==> src/rtl/calculadora_tester.sv <==
// Self-test initiator for the 8-bit calculator: issues LFSR-driven operand/mode
// streams, checks each registered result against a golden model, keeps statistics.
module calculadora_tester #(
  parameter logic [15:0] LFSR_POLY = 16'hB400,
  parameter int          CNT_W     = 8
) (
  input  logic             clk,
  input  logic             rst,
  input  logic             start,
  input  logic [15:0]      seed,
  input  logic [CNT_W-1:0] num_ops,
  output logic [7:0]       calc_a,
  output logic [7:0]       calc_b,
  output logic [1:0]       calc_modo,
  output logic             calc_enb,
  input  logic [7:0]       calc_c,
  output logic             busy,
  output logic             done,
  output logic [CNT_W-1:0] pass_cnt,
  output logic [CNT_W-1:0] fail_cnt,
  output logic [CNT_W-1:0] first_fail_idx,
  output logic             mismatch
);

  localparam logic [2:0] S_IDLE  = 3'd0;
  localparam logic [2:0] S_ISSUE = 3'd1;
  localparam logic [2:0] S_DRAIN = 3'd2;
  localparam logic [2:0] S_ZCHK  = 3'd3;
  localparam logic [2:0] S_DONE  = 3'd4;

  localparam logic [CNT_W-1:0] CNT_ZERO = {CNT_W{1'b0}};
  localparam logic [CNT_W-1:0] CNT_ONE  = {{(CNT_W-1){1'b0}}, 1'b1};
  localparam logic [CNT_W-1:0] CNT_MAX  = {CNT_W{1'b1}};

  logic [2:0]       state_r;
  logic [15:0]      lfsr_r;
  logic [CNT_W-1:0] op_idx_r;
  logic [CNT_W-1:0] n_ops_r;
  logic [7:0]       exp_val_r;
  logic             exp_vld_r;
  logic [CNT_W-1:0] exp_idx_r;

  logic [15:0]      seed_eff_s;
  logic [CNT_W-1:0] last_idx_s;
  logic [CNT_W-1:0] next_idx_s;
  logic             accept_s;

  function automatic logic [15:0] lfsr_step(input logic [15:0] l);
    logic [15:0] sh;
    sh = {1'b0, l[15:1]};
    return l[0] ? (sh ^ LFSR_POLY) : sh;
  endfunction

  function automatic logic [7:0] golden(input logic [7:0] a, input logic [7:0] b,
                                        input logic [1:0] modo);
    logic [7:0] r;
    case (modo)
      2'b00:   r = a + b;
      2'b01:   r = a - b;
      2'b10:   r = a * b;
      2'b11:   r = (b >= 8'd8) ? 8'd0 : (a << b[2:0]);
      default: r = 8'd0;
    endcase
    return r;
  endfunction

  assign seed_eff_s = (seed == 16'd0) ? 16'd1 : seed;
  assign last_idx_s = n_ops_r - CNT_ONE;
  assign next_idx_s = op_idx_r + CNT_ONE;
  assign accept_s   = (state_r == S_IDLE) && start;

  // Run sequencing and registered operand issue
  always_ff @(posedge clk or negedge rst) begin
    if (!rst) begin
      state_r   <= S_IDLE;
      lfsr_r    <= 16'd0;
      op_idx_r  <= CNT_ZERO;
      n_ops_r   <= CNT_ZERO;
      calc_a    <= 8'd0;
      calc_b    <= 8'd0;
      calc_modo <= 2'd0;
      calc_enb  <= 1'b0;
      busy      <= 1'b0;
      done      <= 1'b0;
    end else begin
      case (state_r)
        S_IDLE: begin
          if (start) begin
            n_ops_r  <= num_ops;
            op_idx_r <= CNT_ZERO;
            busy     <= 1'b1;
            done     <= 1'b0;
            if (num_ops == CNT_ZERO) begin
              state_r  <= S_DRAIN;
              lfsr_r   <= seed_eff_s;
              calc_enb <= 1'b0;
            end else begin
              // op 0 is presented straight from the seed during the first ISSUE cycle
              state_r   <= S_ISSUE;
              calc_a    <= seed_eff_s[7:0];
              calc_b    <= seed_eff_s[15:8];
              calc_modo <= 2'd0;
              calc_enb  <= 1'b1;
              lfsr_r    <= lfsr_step(seed_eff_s);
            end
          end
        end
        S_ISSUE: begin
          if (op_idx_r == last_idx_s) begin
            state_r  <= S_DRAIN;
            calc_enb <= 1'b0;
          end else begin
            op_idx_r  <= next_idx_s;
            calc_a    <= lfsr_r[7:0];
            calc_b    <= lfsr_r[15:8];
            calc_modo <= next_idx_s[1:0];
            calc_enb  <= 1'b1;
            lfsr_r    <= lfsr_step(lfsr_r);
          end
        end
        S_DRAIN: begin
          state_r <= S_ZCHK;
        end
        S_ZCHK: begin
          state_r <= S_DONE;
          busy    <= 1'b0;
          done    <= 1'b1;
        end
        S_DONE: begin
          state_r <= S_IDLE;
        end
        default: begin
          state_r  <= S_IDLE;
          calc_enb <= 1'b0;
          busy     <= 1'b0;
        end
      endcase
    end
  end

  // Expected-result pipeline, aligned with the calculator's one-cycle latency
  always_ff @(posedge clk or negedge rst) begin
    if (!rst) begin
      exp_val_r <= 8'd0;
      exp_vld_r <= 1'b0;
      exp_idx_r <= CNT_ZERO;
    end else begin
      exp_vld_r <= (state_r == S_ISSUE) || (state_r == S_DRAIN);
      exp_val_r <= (state_r == S_ISSUE) ? golden(calc_a, calc_b, calc_modo) : 8'd0;
      exp_idx_r <= (state_r == S_ISSUE) ? op_idx_r : n_ops_r;
    end
  end

  // Compare and saturating statistics
  always_ff @(posedge clk or negedge rst) begin
    if (!rst) begin
      pass_cnt       <= CNT_ZERO;
      fail_cnt       <= CNT_ZERO;
      first_fail_idx <= CNT_MAX;
      mismatch       <= 1'b0;
    end else begin
      mismatch <= 1'b0;
      if (accept_s) begin
        pass_cnt       <= CNT_ZERO;
        fail_cnt       <= CNT_ZERO;
        first_fail_idx <= CNT_MAX;
      end else if (exp_vld_r) begin
        if (calc_c == exp_val_r) begin
          if (pass_cnt != CNT_MAX) pass_cnt <= pass_cnt + CNT_ONE;
        end else begin
          mismatch <= 1'b1;
          if (fail_cnt != CNT_MAX) fail_cnt <= fail_cnt + CNT_ONE;
          // fail_cnt saturates but never returns to zero, so it marks the first failure
          if (fail_cnt == CNT_ZERO) first_fail_idx <= exp_idx_r;
        end
      end
    end
  end

endmodule

==> config.mk <==
export PLATFORM = ihp-sg13g2
export DESIGN_NAME = calculadora_tester
export DESIGN_NICKNAME = d
export VERILOG_FILES = /design/src/rtl/calculadora_tester.sv
export SDC_FILE = /design/constraint.sdc
export NUM_CORES = 1
export LEC_CHECK = 0
export BUFFER_PORTS_ARGS = -buffer_cell sg13g2_buf_2
export CORE_MARGIN = 22
export CORE_UTILIZATION = 35
export DETAILED_ROUTE_END_ITERATION = 16
export PLACE_DENSITY_LB_ADDON = 0.25
export RECOVER_POWER = 50
export SLEW_MARGIN = 20
export SYNTH_ARGS = -nofsm -noshare
export SYNTH_HDL_FRONTEND = slang
export SYNTH_SLANG_ARGS = --single-unit
==> constraint.sdc <==
create_clock -name clk -period 3 [get_ports clk]
set_input_delay 0.45 -clock clk [delete_from_list [all_inputs] [get_ports clk]]
set_output_delay 0.45 -clock clk [all_outputs]
set_load 0.02 [all_outputs]
==> ihp-sg13g2_excerpts/config.mk <==
# From ihp-sg13g2/config.mk (excerpt)
# The design's config.mk overrides what is set with ?=.
export DONT_USE_CELLS += \
sg13g2_lgcp_1 \
sg13g2_sighold \
sg13g2_slgcp_1 \
sg13g2_dfrbp_2
export IO_PLACER_V ?= Metal2
export IO_PLACER_H ?= Metal3
export MIN_ROUTING_LAYER    ?= Metal2
export MAX_ROUTING_LAYER    ?= Metal5
==> ihp-sg13g2_excerpts/tech.lef <==
# From ihp-sg13g2/lef/sg13g2_tech.lef (excerpt)
LAYER Metal1
  TYPE ROUTING ;
  DIRECTION HORIZONTAL ;
  PITCH 0.42 ;
  WIDTH 0.16 ;
END Metal1
LAYER Metal2
  TYPE ROUTING ;
  DIRECTION VERTICAL ;
  PITCH 0.48 ;
  WIDTH 0.20 ;
END Metal2
LAYER Metal3
  TYPE ROUTING ;
  DIRECTION HORIZONTAL ;
  PITCH 0.42 ;
  WIDTH 0.20 ;
END Metal3
LAYER Metal4
  TYPE ROUTING ;
  DIRECTION VERTICAL ;
  PITCH 0.48 ;
  WIDTH 0.20 ;
END Metal4
LAYER Metal5
  TYPE ROUTING ;
  DIRECTION HORIZONTAL ;
  PITCH 0.42 ;
  WIDTH 0.20 ;
END Metal5
# From ihp-sg13g2/lef/sg13g2_stdcell.lef (excerpt)
SITE CoreSite
  CLASS CORE ;
  SIZE 0.48 BY 3.78 ;
END CoreSite
==> ihp-sg13g2_excerpts/setRC.tcl <==
# From ihp-sg13g2/setRC.tcl (excerpt)
# kohm/um and pF/um, for estimates until the routed wires are extracted.
set_layer_rc -layer Metal2 -resistance 2.53519E-03 -capacitance 1.69121E-04
set_layer_rc -layer Metal3 -resistance 1.54329E-03 -capacitance 1.82832E-04
set_layer_rc -layer Metal4 -resistance 6.31424E-04 -capacitance 1.66454E-04
set_layer_rc -layer Metal5 -resistance 6.84051E-04 -capacitance 8.57431E-05
set_wire_rc -signal -resistance 2.07259E-03 -capacitance 1.73072E-04
set_wire_rc -clock -resistance 2.48603E-03 -capacitance 1.44812E-04
==> ihp-sg13g2_excerpts/cells.lib <==
/* Excerpt of the cell library that the flow read, with its values unchanged. It holds, for a
   selection of cell families, the type with the most total area after synthesis of run 1. It also
   covers part of the worst setup path after synthesis of run 1. Some of that path's arcs have their
   delay table, in full. Of an arc's conditions, only those that set its delay on the path are kept.
   Other cells, attributes and tables are omitted. */
/* ihp-sg13g2/lib/sg13g2_stdcell_typ_1p20V_25C.lib */
library (sg13g2_stdcell_typ_1p20V_25C) {
  delay_model : table_lookup;
  capacitive_load_unit (1,pf);
  leakage_power_unit : "1pW";
  time_unit : "1ns";
  voltage_unit : "1V";
  nom_temperature : 25;
  nom_voltage : 1.2;
  operating_conditions (sg13g2_stdcell_typ_1p20V_25C) {
    process : 1;
    temperature : 25;
    voltage : 1.2;
  }
  lu_table_template (TIMING_DELAY_7x7ds1) {
    variable_1 : input_net_transition;
    variable_2 : total_output_net_capacitance;
  }
  cell (sg13g2_a21o_1) {
    area : 12.7008;
    pin (X) {
      direction : "output";
      function : "((A1*A2)+B1)";
      timing () {
        related_pin : "A2";
        timing_sense : positive_unate;
        timing_type : combinational;
        when : "!B1";
        cell_fall (TIMING_DELAY_7x7ds1) {
          index_1 ("0.0186, 0.0966, 0.174, 0.3294, 0.6408, 1.263, 2.5074");
          index_2 ("0.001, 0.0234, 0.039, 0.0648, 0.108, 0.18, 0.3");
          values ( \
            "0.100553, 0.165033, 0.201213, 0.259171, 0.355489, 0.515701, 0.782203", \
            "0.131804, 0.196942, 0.23306, 0.291116, 0.387456, 0.548023, 0.814058", \
            "0.153553, 0.220067, 0.256482, 0.31468, 0.411171, 0.57123, 0.837844", \
            "0.18601, 0.25557, 0.292401, 0.350942, 0.447564, 0.607951, 0.87445", \
            "0.229472, 0.306266, 0.343796, 0.40263, 0.499519, 0.660145, 0.926723", \
            "0.282862, 0.371853, 0.412092, 0.472445, 0.56862, 0.728643, 0.996356", \
            "0.351107, 0.459021, 0.503041, 0.567354, 0.664991, 0.826321, 1.09324" \
          );
        }
      }
    }
    pin (A1) {
      direction : "input";
      capacitance : 0.00271758;
      rise_capacitance : 0.00270998;
      fall_capacitance : 0.00272519;
    }
    pin (A2) {
      direction : "input";
      capacitance : 0.00280734;
      rise_capacitance : 0.00285139;
      fall_capacitance : 0.00276328;
    }
    pin (B1) {
      direction : "input";
      capacitance : 0.00263163;
      rise_capacitance : 0.00269596;
      fall_capacitance : 0.00256731;
    }
  }
  cell (sg13g2_a21oi_1) {
    area : 9.072;
    cell_leakage_power : 114.477;
    pin (Y) {
      direction : "output";
      function : "!((A1*A2)+B1)";
    }
    pin (A1) {
      direction : "input";
      capacitance : 0.00301392;
      rise_capacitance : 0.00298592;
      fall_capacitance : 0.00304192;
    }
    pin (A2) {
      direction : "input";
      capacitance : 0.00304949;
      rise_capacitance : 0.00309582;
      fall_capacitance : 0.00300316;
    }
    pin (B1) {
      direction : "input";
      capacitance : 0.00287829;
      rise_capacitance : 0.0029488;
      fall_capacitance : 0.00280779;
    }
  }
  cell (sg13g2_buf_2) {
    area : 9.072;
    pin (X) {
      direction : "output";
      function : "A";
      timing () {
        related_pin : "A";
        timing_sense : positive_unate;
        timing_type : combinational;
        cell_fall (TIMING_DELAY_7x7ds1) {
          index_1 ("0.0186, 0.0966, 0.174, 0.3294, 0.6408, 1.263, 2.5074");
          index_2 ("0.001, 0.0468, 0.078, 0.1296, 0.216, 0.36, 0.6");
          values ( \
            "0.0610477, 0.122568, 0.157706, 0.215185, 0.311077, 0.470558, 0.736255", \
            "0.0973287, 0.160149, 0.195372, 0.252816, 0.348678, 0.508213, 0.773823", \
            "0.121182, 0.185907, 0.221283, 0.278717, 0.374545, 0.533945, 0.799671", \
            "0.154834, 0.224317, 0.259635, 0.317004, 0.4127, 0.572011, 0.837483", \
            "0.200369, 0.278554, 0.314848, 0.371552, 0.466412, 0.625818, 0.890958", \
            "0.25536, 0.348347, 0.386094, 0.442896, 0.537948, 0.696205, 0.961124", \
            "0.323575, 0.436744, 0.478766, 0.539276, 0.635419, 0.794093, 1.05872" \
          );
        }
      }
    }
    pin (A) {
      direction : "input";
      capacitance : 0.00261926;
      rise_capacitance : 0.002663;
      fall_capacitance : 0.00257552;
    }
  }
  cell (sg13g2_dfrbpq_1) {
    area : 48.9888;
    cell_leakage_power : 510.516;
    pin (Q) {
      direction : "output";
      function : "IQ";
    }
    pin (CLK) {
      direction : "input";
      capacitance : 0.00276968;
      rise_capacitance : 0.00296935;
      fall_capacitance : 0.00253673;
    }
    pin (D) {
      direction : "input";
      capacitance : 0.00141962;
      rise_capacitance : 0.00140953;
      fall_capacitance : 0.00142972;
    }
    pin (RESET_B) {
      direction : "input";
      capacitance : 0.00508666;
      rise_capacitance : 0.00509659;
      fall_capacitance : 0.00507838;
    }
    ff (IQ,IQN) {
      clear : "RESET_B'";
      clocked_on : "CLK";
      next_state : "D";
    }
  }
  cell (sg13g2_nand2_1) {
    area : 7.2576;
    cell_leakage_power : 81.2456;
    pin (Y) {
      direction : "output";
      function : "!(A*B)";
    }
    pin (A) {
      direction : "input";
      capacitance : 0.00288593;
      rise_capacitance : 0.00292764;
      fall_capacitance : 0.00284422;
    }
    pin (B) {
      direction : "input";
      capacitance : 0.00297812;
      rise_capacitance : 0.00309603;
      fall_capacitance : 0.0028602;
    }
  }
  cell (sg13g2_xnor2_1) {
    area : 14.5152;
    cell_leakage_power : 194.767;
    pin (Y) {
      direction : "output";
      function : "!(A^B)";
    }
    pin (A) {
      direction : "input";
      capacitance : 0.00562179;
      rise_capacitance : 0.00565498;
      fall_capacitance : 0.0055886;
    }
    pin (B) {
      direction : "input";
      capacitance : 0.00508831;
      rise_capacitance : 0.00510961;
      fall_capacitance : 0.00506701;
    }
  }
}
Cells and area after synthesis of run 1, for the excerpt's cell types
Cells by type: dfrbpq_1 (number 98, total area 4800.9 sq um); xnor2_1 (number 61, total area 885.4 sq um); a21oi_1 (number 87, total area 789.3 sq um); nand2_1 (number 106, total area 769.3 sq um); a21o_1 (number 13, total area 165.1 sq um); buf_2 (number 11, total area 99.8 sq um); other types (26) (number 485, total area 4820.0 sq um); total (number 861, total area 12329.8 sq um).

Slew, load and delay along the worst setup path after synthesis of run 1
Ideal clock, no wire load.

Path type: flip-flop to flip-flop. Clock arrival at the launching flip-flop: 0.0000 ns.

Arc by arc: dfrbpq_1 (arc CLK -> Q, edges rise -> rise, input transition 0.0000 ns, fanout 2, output load 0.0239 pF, arc delay 0.2137 ns); buf_4 (arc A -> X, edges rise -> rise, input transition 0.1050 ns, fanout 10, output load 0.0350 pF, arc delay 0.1440 ns); nand2_1 (arc A -> Y, edges rise -> fall, input transition 0.0541 ns, fanout 6, output load 0.0166 pF, arc delay 0.1118 ns); or2_1 (arc B -> X, edges fall -> fall, input transition 0.1072 ns, fanout 1, output load 0.0026 pF, arc delay 0.1257 ns); buf_2 (arc A -> X, edges fall -> fall, input transition 0.0286 ns, fanout 7, output load 0.0230 pF, arc delay 0.0953 ns); xnor2_1 (arc A -> Y, edges fall -> fall, input transition 0.0477 ns, fanout 1, output load 0.0051 pF, arc delay 0.1020 ns); xnor2_1 (arc B -> Y, edges fall -> rise, input transition 0.0534 ns, fanout 4, output load 0.0149 pF, arc delay 0.1444 ns); o21ai_1 (arc B1 -> Y, edges rise -> fall, input transition 0.1629 ns, fanout 1, output load 0.0030 pF, arc delay 0.0726 ns); a221oi_1 (arc A1 -> Y, edges fall -> rise, input transition 0.0582 ns, fanout 4, output load 0.0145 pF, arc delay 0.2428 ns); nand4_1 (arc D -> Y, edges rise -> fall, input transition 0.2484 ns, fanout 1, output load 0.0028 pF, arc delay 0.1542 ns); a21o_1 (arc A2 -> X, edges fall -> fall, input transition 0.0850 ns, fanout 2, output load 0.0053 pF, arc delay 0.1397 ns); or4_1 (arc C -> X, edges fall -> fall, input transition 0.0351 ns, fanout 1, output load 0.0029 pF, arc delay 0.1789 ns); nand4_1 (arc D -> Y, edges fall -> rise, input transition 0.0417 ns, fanout 1, output load 0.0014 pF, arc delay 0.0453 ns).

Arrival: 1.7707 ns. Required time: 2.8774 ns. Slack: 1.1066 ns.

==> results of run 1 <==
[logic make-up after synthesis]
family | count (synthesis) | synth area share, %
AO/OA/AOI/OAI | 208 | 16.8
XOR/XNOR | 94 | 11.1
buffers and inverters | 103 | 6.17
flip-flops | 98 | 38.9
multiplexers | 30 | 4.58
AND/OR/NAND/NOR | 328 | 22.4
[per-stage QoR]
stage          util [%]  hold WS [ns]  setup WS, ns
2_1_floorplan         -         0.246          1.11
4_1_cts            39.9         0.245         0.766
6_report           39.7         0.253         0.768
5_1_grt            39.7         0.248         0.577
3_5_place_dp       37.5         0.249         0.789
3_3_place_gp       37.5         0.250         0.817
[worst max-delay path, cell delays in order (launching register included)]
cell and delay, ns:
dfrbpq_1 0.22, or4_1 0.26, nor3_1 0.17, mux2_1 0.15
a22oi_1 0.08, or4_1 0.27, a21oi_2 0.16, or2_1 0.21
buf_1 0.18, buf_1 0.13, buf_1 0.15, nand2_1 0.08
o21ai_1 0.04
[flip-flops by register name, indices dropped and copies added, names as in the netlist]
register	cells
busy	1
calc_a	8
calc_b	8
calc_enb	1
calc_modo	2
done	1
exp_idx_r	8
exp_val_r	8
exp_vld_r	1
fail_cnt	8
first_fail_idx	8
lfsr_r	16
mismatch	1
n_ops_r	8
op_idx_r	8
pass_cnt	8
state_r	3
[area by class of cell]
| cell class | count | share of cell area (%) |
|---|---|---|
| repair buffers | 156 | 8.83 |
| clock buffers | 17 | 5.44 |
| inverters | 29 | 1.15 |
| clock inverters | 14 | 0.553 |
| flip-flops and latches | 98 | 34.9 |
| multi-input cells | 660 | 49.2 |
[cell usage in the layout (no fill, tap or decap), types with 10 or more instances in the layout]
master / instances
o21ai_1: 67
buf_1: 110
inv_1: 43
xnor2_1: 61
mux2_1: 29
or2_1: 12
dfrbpq_1: 98
a21o_1: 13
a221oi_1: 18
nand3_1: 23
xor2_1: 33
a22oi_1: 22
a21oi_1: 87
buf_2: 46
buf_16: 16
nor4_1: 10
nand2b_1: 15
nand2_1: 106
nor3_1: 14
nor2_1: 74
nor2b_1: 16
and2_1: 28
[path summary, 6_finish.rpt]
check,from,endpoint,slack [ns],cells after the start
max in group asynchronous,rst,lfsr_r[11],1.72,4
setup / recovery,n_ops_r[2],calc_b[6],0.77,12
min in group asynchronous,rst,fail_cnt[7],0.52,1
hold reg to reg,exp_idx_r[0],first_fail_idx[0],0.25,1
hold / removal,exp_idx_r[0],first_fail_idx[0],0.25,1
setup reg to reg,n_ops_r[2],calc_b[6],0.77,12
[routing by layer]
| layer | part of all wire (%) | vias to the layer above |
|---|---|---|
| Metal5 | 0 | - |
| Metal4 | 1.2 | 0 |
| Metal3 | 44 | 61 |
| Metal2 | 55 | 2779 |
| Metal1 | - | 3208 |
[power by group through the flow]
stage	sequential, mW	combinational [mW]	clock (mW)
4_1_cts	2.94	3.96	1.24
5_1_grt	3.00	4.40	1.29
6_report	2.94	3.91	1.22
3_5_place_dp	2.96	3.94	0
2_1_floorplan	2.87	3.06	0
3_3_place_gp	2.96	3.93	0
==> results.cfg, run 1 <==
[sta]
fmax_ghz = 0.448
min_period_ns = 2.23
finalSetupTns_ns = 0
rsz0062_at_grt = no
finalClockSkew_ns = 0.00746
tightestPinTransition_ns = 0.374
slew_headroom_pct = 85.1
min_period_over_period_pct = 74.4
setup_viol = 0
final_max_slew_viol_count = 0
hold_violations = 0
fanout_violations = 1

[synthesis]
yosys-top-cells-count = nand2_1 (106), dfrbpq_1 (98), a21oi_1 (87), nor2_1 (74), o21ai_1 (67)
yosysTopAreaCell = dfrbpq_1
synth.top_cell.area_share_pct = 38.9
ys_seq_area_share_pct = 38.9
syn_area_per_cell_sq_um = 14.3
synth_area_sq_um = 12300
syn_nets = 896
ys_ff_latch = 98
synthTopCellsByArea = dfrbpq_1 (39%), xnor2_1 (7.2%), a21oi_1 (6.4%)
yosysMostFrequentCell = nand2_1
ys_types = 32
synthFlopType = dfrbpq_1
yosysWarnings = 1
synthCells = 861

[power]
p_seq_share_pct = 36.4
intPower_mw = 5.07
p_leak_nw = 1360
switchingPower_mw = 3.00
switching_share_pct = 37.1
clkPwrFrac_pct = 15.1
ir_drop_mv = 5.16
power_frac_comb_pct = 48.5
p_total_mw = 8.07
power.density_nw_per_um2 = 586

[die]
die_h_um = 232
die-area_sq_um = 53700
start_util_pct = 35.6
core_sq_um = 34700
die_w_um = 232
rows = 49
design.portCount = 81
num_tap_cells = 0

[finish]
fill_cells = 2255
design_area_sq_um = 13800
layout.cells.non_filler = 974
drive_gt1_share_pct = 6.98
final_nets = 997
antenna_cells = 0
multi_input_area_sq_um = 6770
final-seq-area_sq_um = 4800
synthToLayoutAreaGrowth_pct = 11.7

[critical_path]
required_ns = 3.17
startpoint_type = flop
crit_type = reg -> reg
crit_arrival_ns = 2.40
cp-end-kind = flop
cp_max_fo = 8

[placement]
placed_cell_area_sq_um = 13000
portBuffers = 80
hpwl_um = 20300
dp.cells = 943
routabilityCongestion = 0.512

[drt]
wl_per_cell_um = 26.2
dr.pass1.iters = 4
wl_metal3_um = 11300
via_count = 6048
ant_nets = 0
dr_wl_metal4_um = 309
via_per_inst = 6.21
route.detailed.drc = 0
wl_metal2_um = 13900
wirelength_um = 25500
drt_iter0_drc = 276

[clocking]
cts_buffers = 17
clk_pin_slew_ns = 0.03
cts_sinks = 98
ctsHtreeMaxLevel = 4
cts_buffer_depth = 2
cts_resized = 0
cts_tree = built
cts_setup_buffers = 0
clk_latency_ns = 0.30
root_buffer = buf_8
holdBufCountCts = 0

[status]
status = finished with violations
violations = max-fanout violations

[global_routing]
use_metal2_pct = 16.1
grt_pass1_wl_um = 40200
grt_use_total_pct = 6.36
grt_busiest_layer = Metal2
first_global_vias = 6185
use_metal4_pct = 0
grt_max_degree = 17
antenna_found_initial = 0
gr-usage-metal3_pct = 10.0
grt_overflow = 0

[job]
drv_cap = 0

[min_path]
hp-class = reg -> reg
Note: power is estimated with default switching activity, not from simulation.
==> run 2: changes to the inputs <==
==> constraint.sdc (replaced) <==
create_clock -name clk -period 2 [get_ports clk]
set_input_delay 0.3 -clock clk [delete_from_list [all_inputs] [get_ports clk]]
set_output_delay 0.3 -clock clk [all_outputs]
set_load 0.02 [all_outputs]
==> results.cfg, run 2 (synthesis results as in run 1) <==
[die]
core_sq_um = 34700
die-area_sq_um = 53700
num_tap_cells = 0
die_w_um = 232
design.portCount = 81
rows = 49
start_util_pct = 35.6
die_h_um = 232

[drt]
via_per_inst = 6.13
wl_per_cell_um = 26.2
dr.pass1.iters = 5
ant_nets = 0
drt_iter0_drc = 310
via_count = 6243
wirelength_um = 26700
route.detailed.drc = 0

[sta]
fmax_ghz = 0.541
tightestPinTransition_ns = 0.266
slew_headroom_pct = 89.4
min_period_ns = 1.85
finalSetupTns_ns = 0
fanout_violations = 1
holdWs_ns = 0.173
finalClockSkew_ns = 0.00803
min_period_over_period_pct = 92.4
rsz0062_at_grt = no
final_max_slew_viol_count = 0
hold_violations = 0
setup_viol = 0

[placement]
placed_cell_area_sq_um = 13400
routabilityCongestion = 0.509
dp.cells = 987
portBuffers = 80
hpwl_um = 21600

[critical_path]
cp_max_fo = 8
required_ns = 2.17
cp-end-kind = flop
crit_arrival_ns = 2.02
startpoint_type = flop
crit_type = reg -> reg

[finish]
largest_reg_flops = 16
design_area_sq_um = 14200
antenna_cells = 0
final_common_cell = buf_1
synthToLayoutAreaGrowth_pct = 15.0
layout.cells.non_filler = 1019
drive_gt1_share_pct = 10.1
final_nets = 1042
final_cell_mix = buf_1 (127), nand2_1 (106), dfrbpq_1 (94)
top_register = lfsr_r

[clocking]
clk_latency_ns = 0.30
cts_buffer_depth = 2
cts_sinks = 98
ctsHtreeMaxLevel = 4
clk_pin_slew_ns = 0.03
root_buffer = buf_8
cts_buffers = 17
cts_tree = built

[global_routing]
grt_max_degree = 17
grt_pass1_wl_um = 41500
antenna_found_initial = 0
first_global_vias = 6353
grt_use_total_pct = 6.60
grt_overflow = 0

[power]
ir_drop_mv = 15.4
power.density_nw_per_um2 = 878
p_total_mw = 12.4
p_leak_nw = 1340

[status]
status = finished with violations
violations = max-fanout violations

[min_path]
hp-class = in -> reg

[job]
drv_cap = 0
[run 2: cell types whose count changed in the layout (fill, tap and decap cells not counted), sizes merged]
| cell | previous run | this run |
|---|---|---|
| buf | 173 | 218 |
[run 2: critical path, stage by stage, from the launching register on]
cell,delay [ns]
dfrbpq_1,0.20
or4_1,0.28
nor3_2,0.12
mux2_1,0.19
a22oi_1,0.10
or4_1,0.15
a21oi_2,0.08
or2_2,0.19
buf_8,0.10
buf_1,0.13
nor2_1,0.14
a21oi_1,0.05
[run 2: cell type report]
type	instances	area, sq um
Fill cell	2250	20500
Clock inverter	14	76.2
Inverter	29	160
Clock buffer	17	749
Multi-Input combinational cell	660	6780
Timing Repair Buffer	201	1610
Sequential cell	98	4810
[run 2: timing repair]
| item | CTS | global route |
|---|---|---|
| hold buffers | 0 | 0 |
| endpoints found under the setup margin | 0 | 20 |
| resized for setup | 0 | 12 |
| setup buffers | 0 | 1 |
[run 2: metrics by stage]
stage / setup slack, ns / util, %
after floorplan: 0.107 / -
after global placement: 0.0995 / 38.5
after detailed placement: 0.0903 / 38.5
after CTS: 0.0817 / 40.9
after global routing: 0.00120 / 40.9
final: 0.152 / 40.9
[run 2: final timing paths]
path                                    from           endpoint  slack [ns]  cells after the start
worst max register to register    n_ops_r[3]          calc_b[0]        0.15                     11
worst max-delay path              n_ops_r[3]          calc_b[0]        0.15                     11
max in group asynchronous                rst          calc_a[5]        1.05                      4
worst min-delay path              num_ops[1]         n_ops_r[1]        0.17                      3
min in group asynchronous                rst        op_idx_r[2]        0.34                      1
worst min register to register  exp_idx_r[1]  first_fail_idx[1]        0.26                      1
[run 2: metal layers]
| layer | up-vias | global-route usage, % | wire length (um) |
|---|---|---|---|
| Metal5 | - | 0 | 0 |
| Metal4 | 0 | 0.0732 | 837 |
| Metal3 | 132 | 10.3 | 11700 |
| Metal2 | 2805 | 16.7 | 14200 |
| Metal1 | 3306 | - | - |
[run 2: where the power goes]
| part | switching [mW] | internal [mW] |
|---|---|---|
| Combinational | 3.52 | 2.70 |
| Sequential | 0.481 | 3.90 |
| Clock | 0.622 | 1.22 |
| Total | 4.62 | 7.82 |
==> run 3: changes to the inputs <==
--- a/config.mk
+++ b/config.mk
@@ -10,7 +10,7 @@
 export CORE_UTILIZATION = 35
 export DETAILED_ROUTE_END_ITERATION = 16
 export PLACE_DENSITY_LB_ADDON = 0.25
-export RECOVER_POWER = 50
+export RECOVER_POWER = 100
 export SLEW_MARGIN = 20
 export SYNTH_ARGS = -nofsm -noshare
 export SYNTH_HDL_FRONTEND = slang
==> results.cfg, run 3 (synthesis results as in run 1) <==
[status]
status = finished with violations
violations = max-fanout violations

[placement]
hpwl_um = 21600
portBuffers = 80
routabilityCongestion = 0.509

[finish]
final_cell_mix = buf_1 (156), nand2_1 (106), dfrbpq_1 (94)
final_nets = 1042
utilization_pct = 40.7
synthToLayoutAreaGrowth_pct = 14.6
largest_reg_flops = 16
drive_gt1_share_pct = 7.26
top_register = lfsr_r
antenna_cells = 0
fill_cells = 2260
final_common_cell = buf_1

[die]
core_sq_um = 34700
start_util_pct = 35.6
die_h_um = 232
die_w_um = 232
design.portCount = 81
num_tap_cells = 0
die-area_sq_um = 53700
rows = 49

[drt]
via_per_inst = 6.13
ant_nets = 0
via_count = 6249
wl_per_cell_um = 26.2
route.detailed.drc = 0
wirelength_um = 26700
dr.pass1.iters = 4
drt_iter0_drc = 310

[power]
ir_drop_mv = 15.2
p_leak_nw = 1340
power.density_nw_per_um2 = 877

[global_routing]
first_global_vias = 6353
grt_max_degree = 17
grt_pass1_wl_um = 41500
grt_overflow = 0
grt_use_total_pct = 6.60
antenna_found_initial = 0

[min_path]
hp-class = in -> reg
hold_path_depth = 3
min_to = n_ops_r[1]
holdCritStartpoint = num_ops[1]

[clocking]
cts_buffers = 17
cts_sinks = 98
ctsHtreeMaxLevel = 4
cts_buffer_depth = 2
cts_tree = built
clk_latency_ns = 0.30
root_buffer = buf_8
clk_pin_slew_ns = 0.03

[critical_path]
r2r_slack_ns = 0.15
crit_type = reg -> reg
cp-end-kind = flop
reg2reg_from = calc_a[0]
cp_max_fo = 7
startpoint_type = flop
crit_arrival_ns = 2.02
r2r_cells = 11
r2r_end = exp_val_r[7]
required_ns = 2.17

[sta]
finalSetupTns_ns = 0
holdWs_ns = 0.172
final_max_slew_viol_count = 0
fanout_violations = 1
rsz0062_at_grt = no
hold_violations = 0
finalClockSkew_ns = 0.00790
min_period_ns = 1.85
min_period_over_period_pct = 92.4
fmax_ghz = 0.541
slew_headroom_pct = 89.5
setup_viol = 0
tightestPinTransition_ns = 0.263

[job]
drv_cap = 0
==> run 3: cell types whose count changed in the layout (fill, tap and decap cells not counted) <==
cell   delta
buf_2    -29
buf_1    +29
==> run 3: worst max path at each step <==
| stage | slack, ns | depth (start not counted) | to | from |
|---|---|---|---|---|
| finish | 0.15 | 11 | exp_val_r[7] | calc_a[0] |
| global route | 0.001 | 11 | exp_val_r[7] | calc_a[0] |
| CTS | 0.08 | 11 | exp_val_r[7] | calc_a[1] |
| floorplan | 0.11 | 12 | exp_val_r[7] | calc_b[2] |
| global placement | 0.1 | 11 | exp_val_r[7] | calc_a[1] |
| detailed placement | 0.09 | 11 | exp_val_r[7] | calc_a[1] |
==> run 3: where the power goes <==
part / total [mW] / switching, mW / internal [mW]
Clock: 1.84 / 0.623 / 1.22
Sequential: 4.38 / 0.479 / 3.90
Combinational: 6.16 / 3.52 / 2.65
Total: 12.4 / 4.62 / 7.77
==> run 3: per-layer routing <==
metal	track usage, %	wire length, um	up-vias
Metal3	10.3	11700	115
Metal4	0.0732	634	0
Metal1	-	-	3307
Metal5	0	0	-
Metal2	16.7	14300	2827
==> run 3: cell type report <==
type / instances / area [sq um] / share of cell area, %
inverters: 29 / 160 / 1.13
flip-flops and latches: 98 / 4810 / 34.0
multi-input cells: 660 / 6780 / 48.0
clock buffers: 17 / 749 / 5.30
repair buffers: 201 / 1550 / 11.0
clock inverters: 14 / 76.2 / 0.539
==> run 3: repair_timing <==
item                       in CTS  in global routing
gates resized for setup         0                 12
hold buffers                    0                  0
setup buffers                   0                  1
setup endpoints to repair       0                 20
==> run 3: critical path, stage by stage, from the launching register on <==
cell and delay [ns]:
dfrbpq_1 0.25, nand2_2 0.07, xor2_1 0.13, xnor2_1 0.19
buf_2 0.14, o21ai_1 0.07, a221oi_1 0.17, xor2_1 0.19
nand4_1 0.13, a21o_1 0.15, or4_1 0.19, nand4_1 0.05
==> run 3: per-stage QoR <==
stage / cell area, sq um / setup WS, ns / instances / total power, mW
after detailed placement: 13400 / 0.0903 / 987 / 10.6
after floorplan: 12300 / 0.107 / 861 / 8.89
final: 14100 / 0.152 / 1019 / 12.4
after global placement: 13400 / 0.0995 / 987 / 10.6
after global routing: 14100 / 0.00125 / 1019 / 13.3
after CTS: 14200 / 0.0817 / 1018 / 12.5
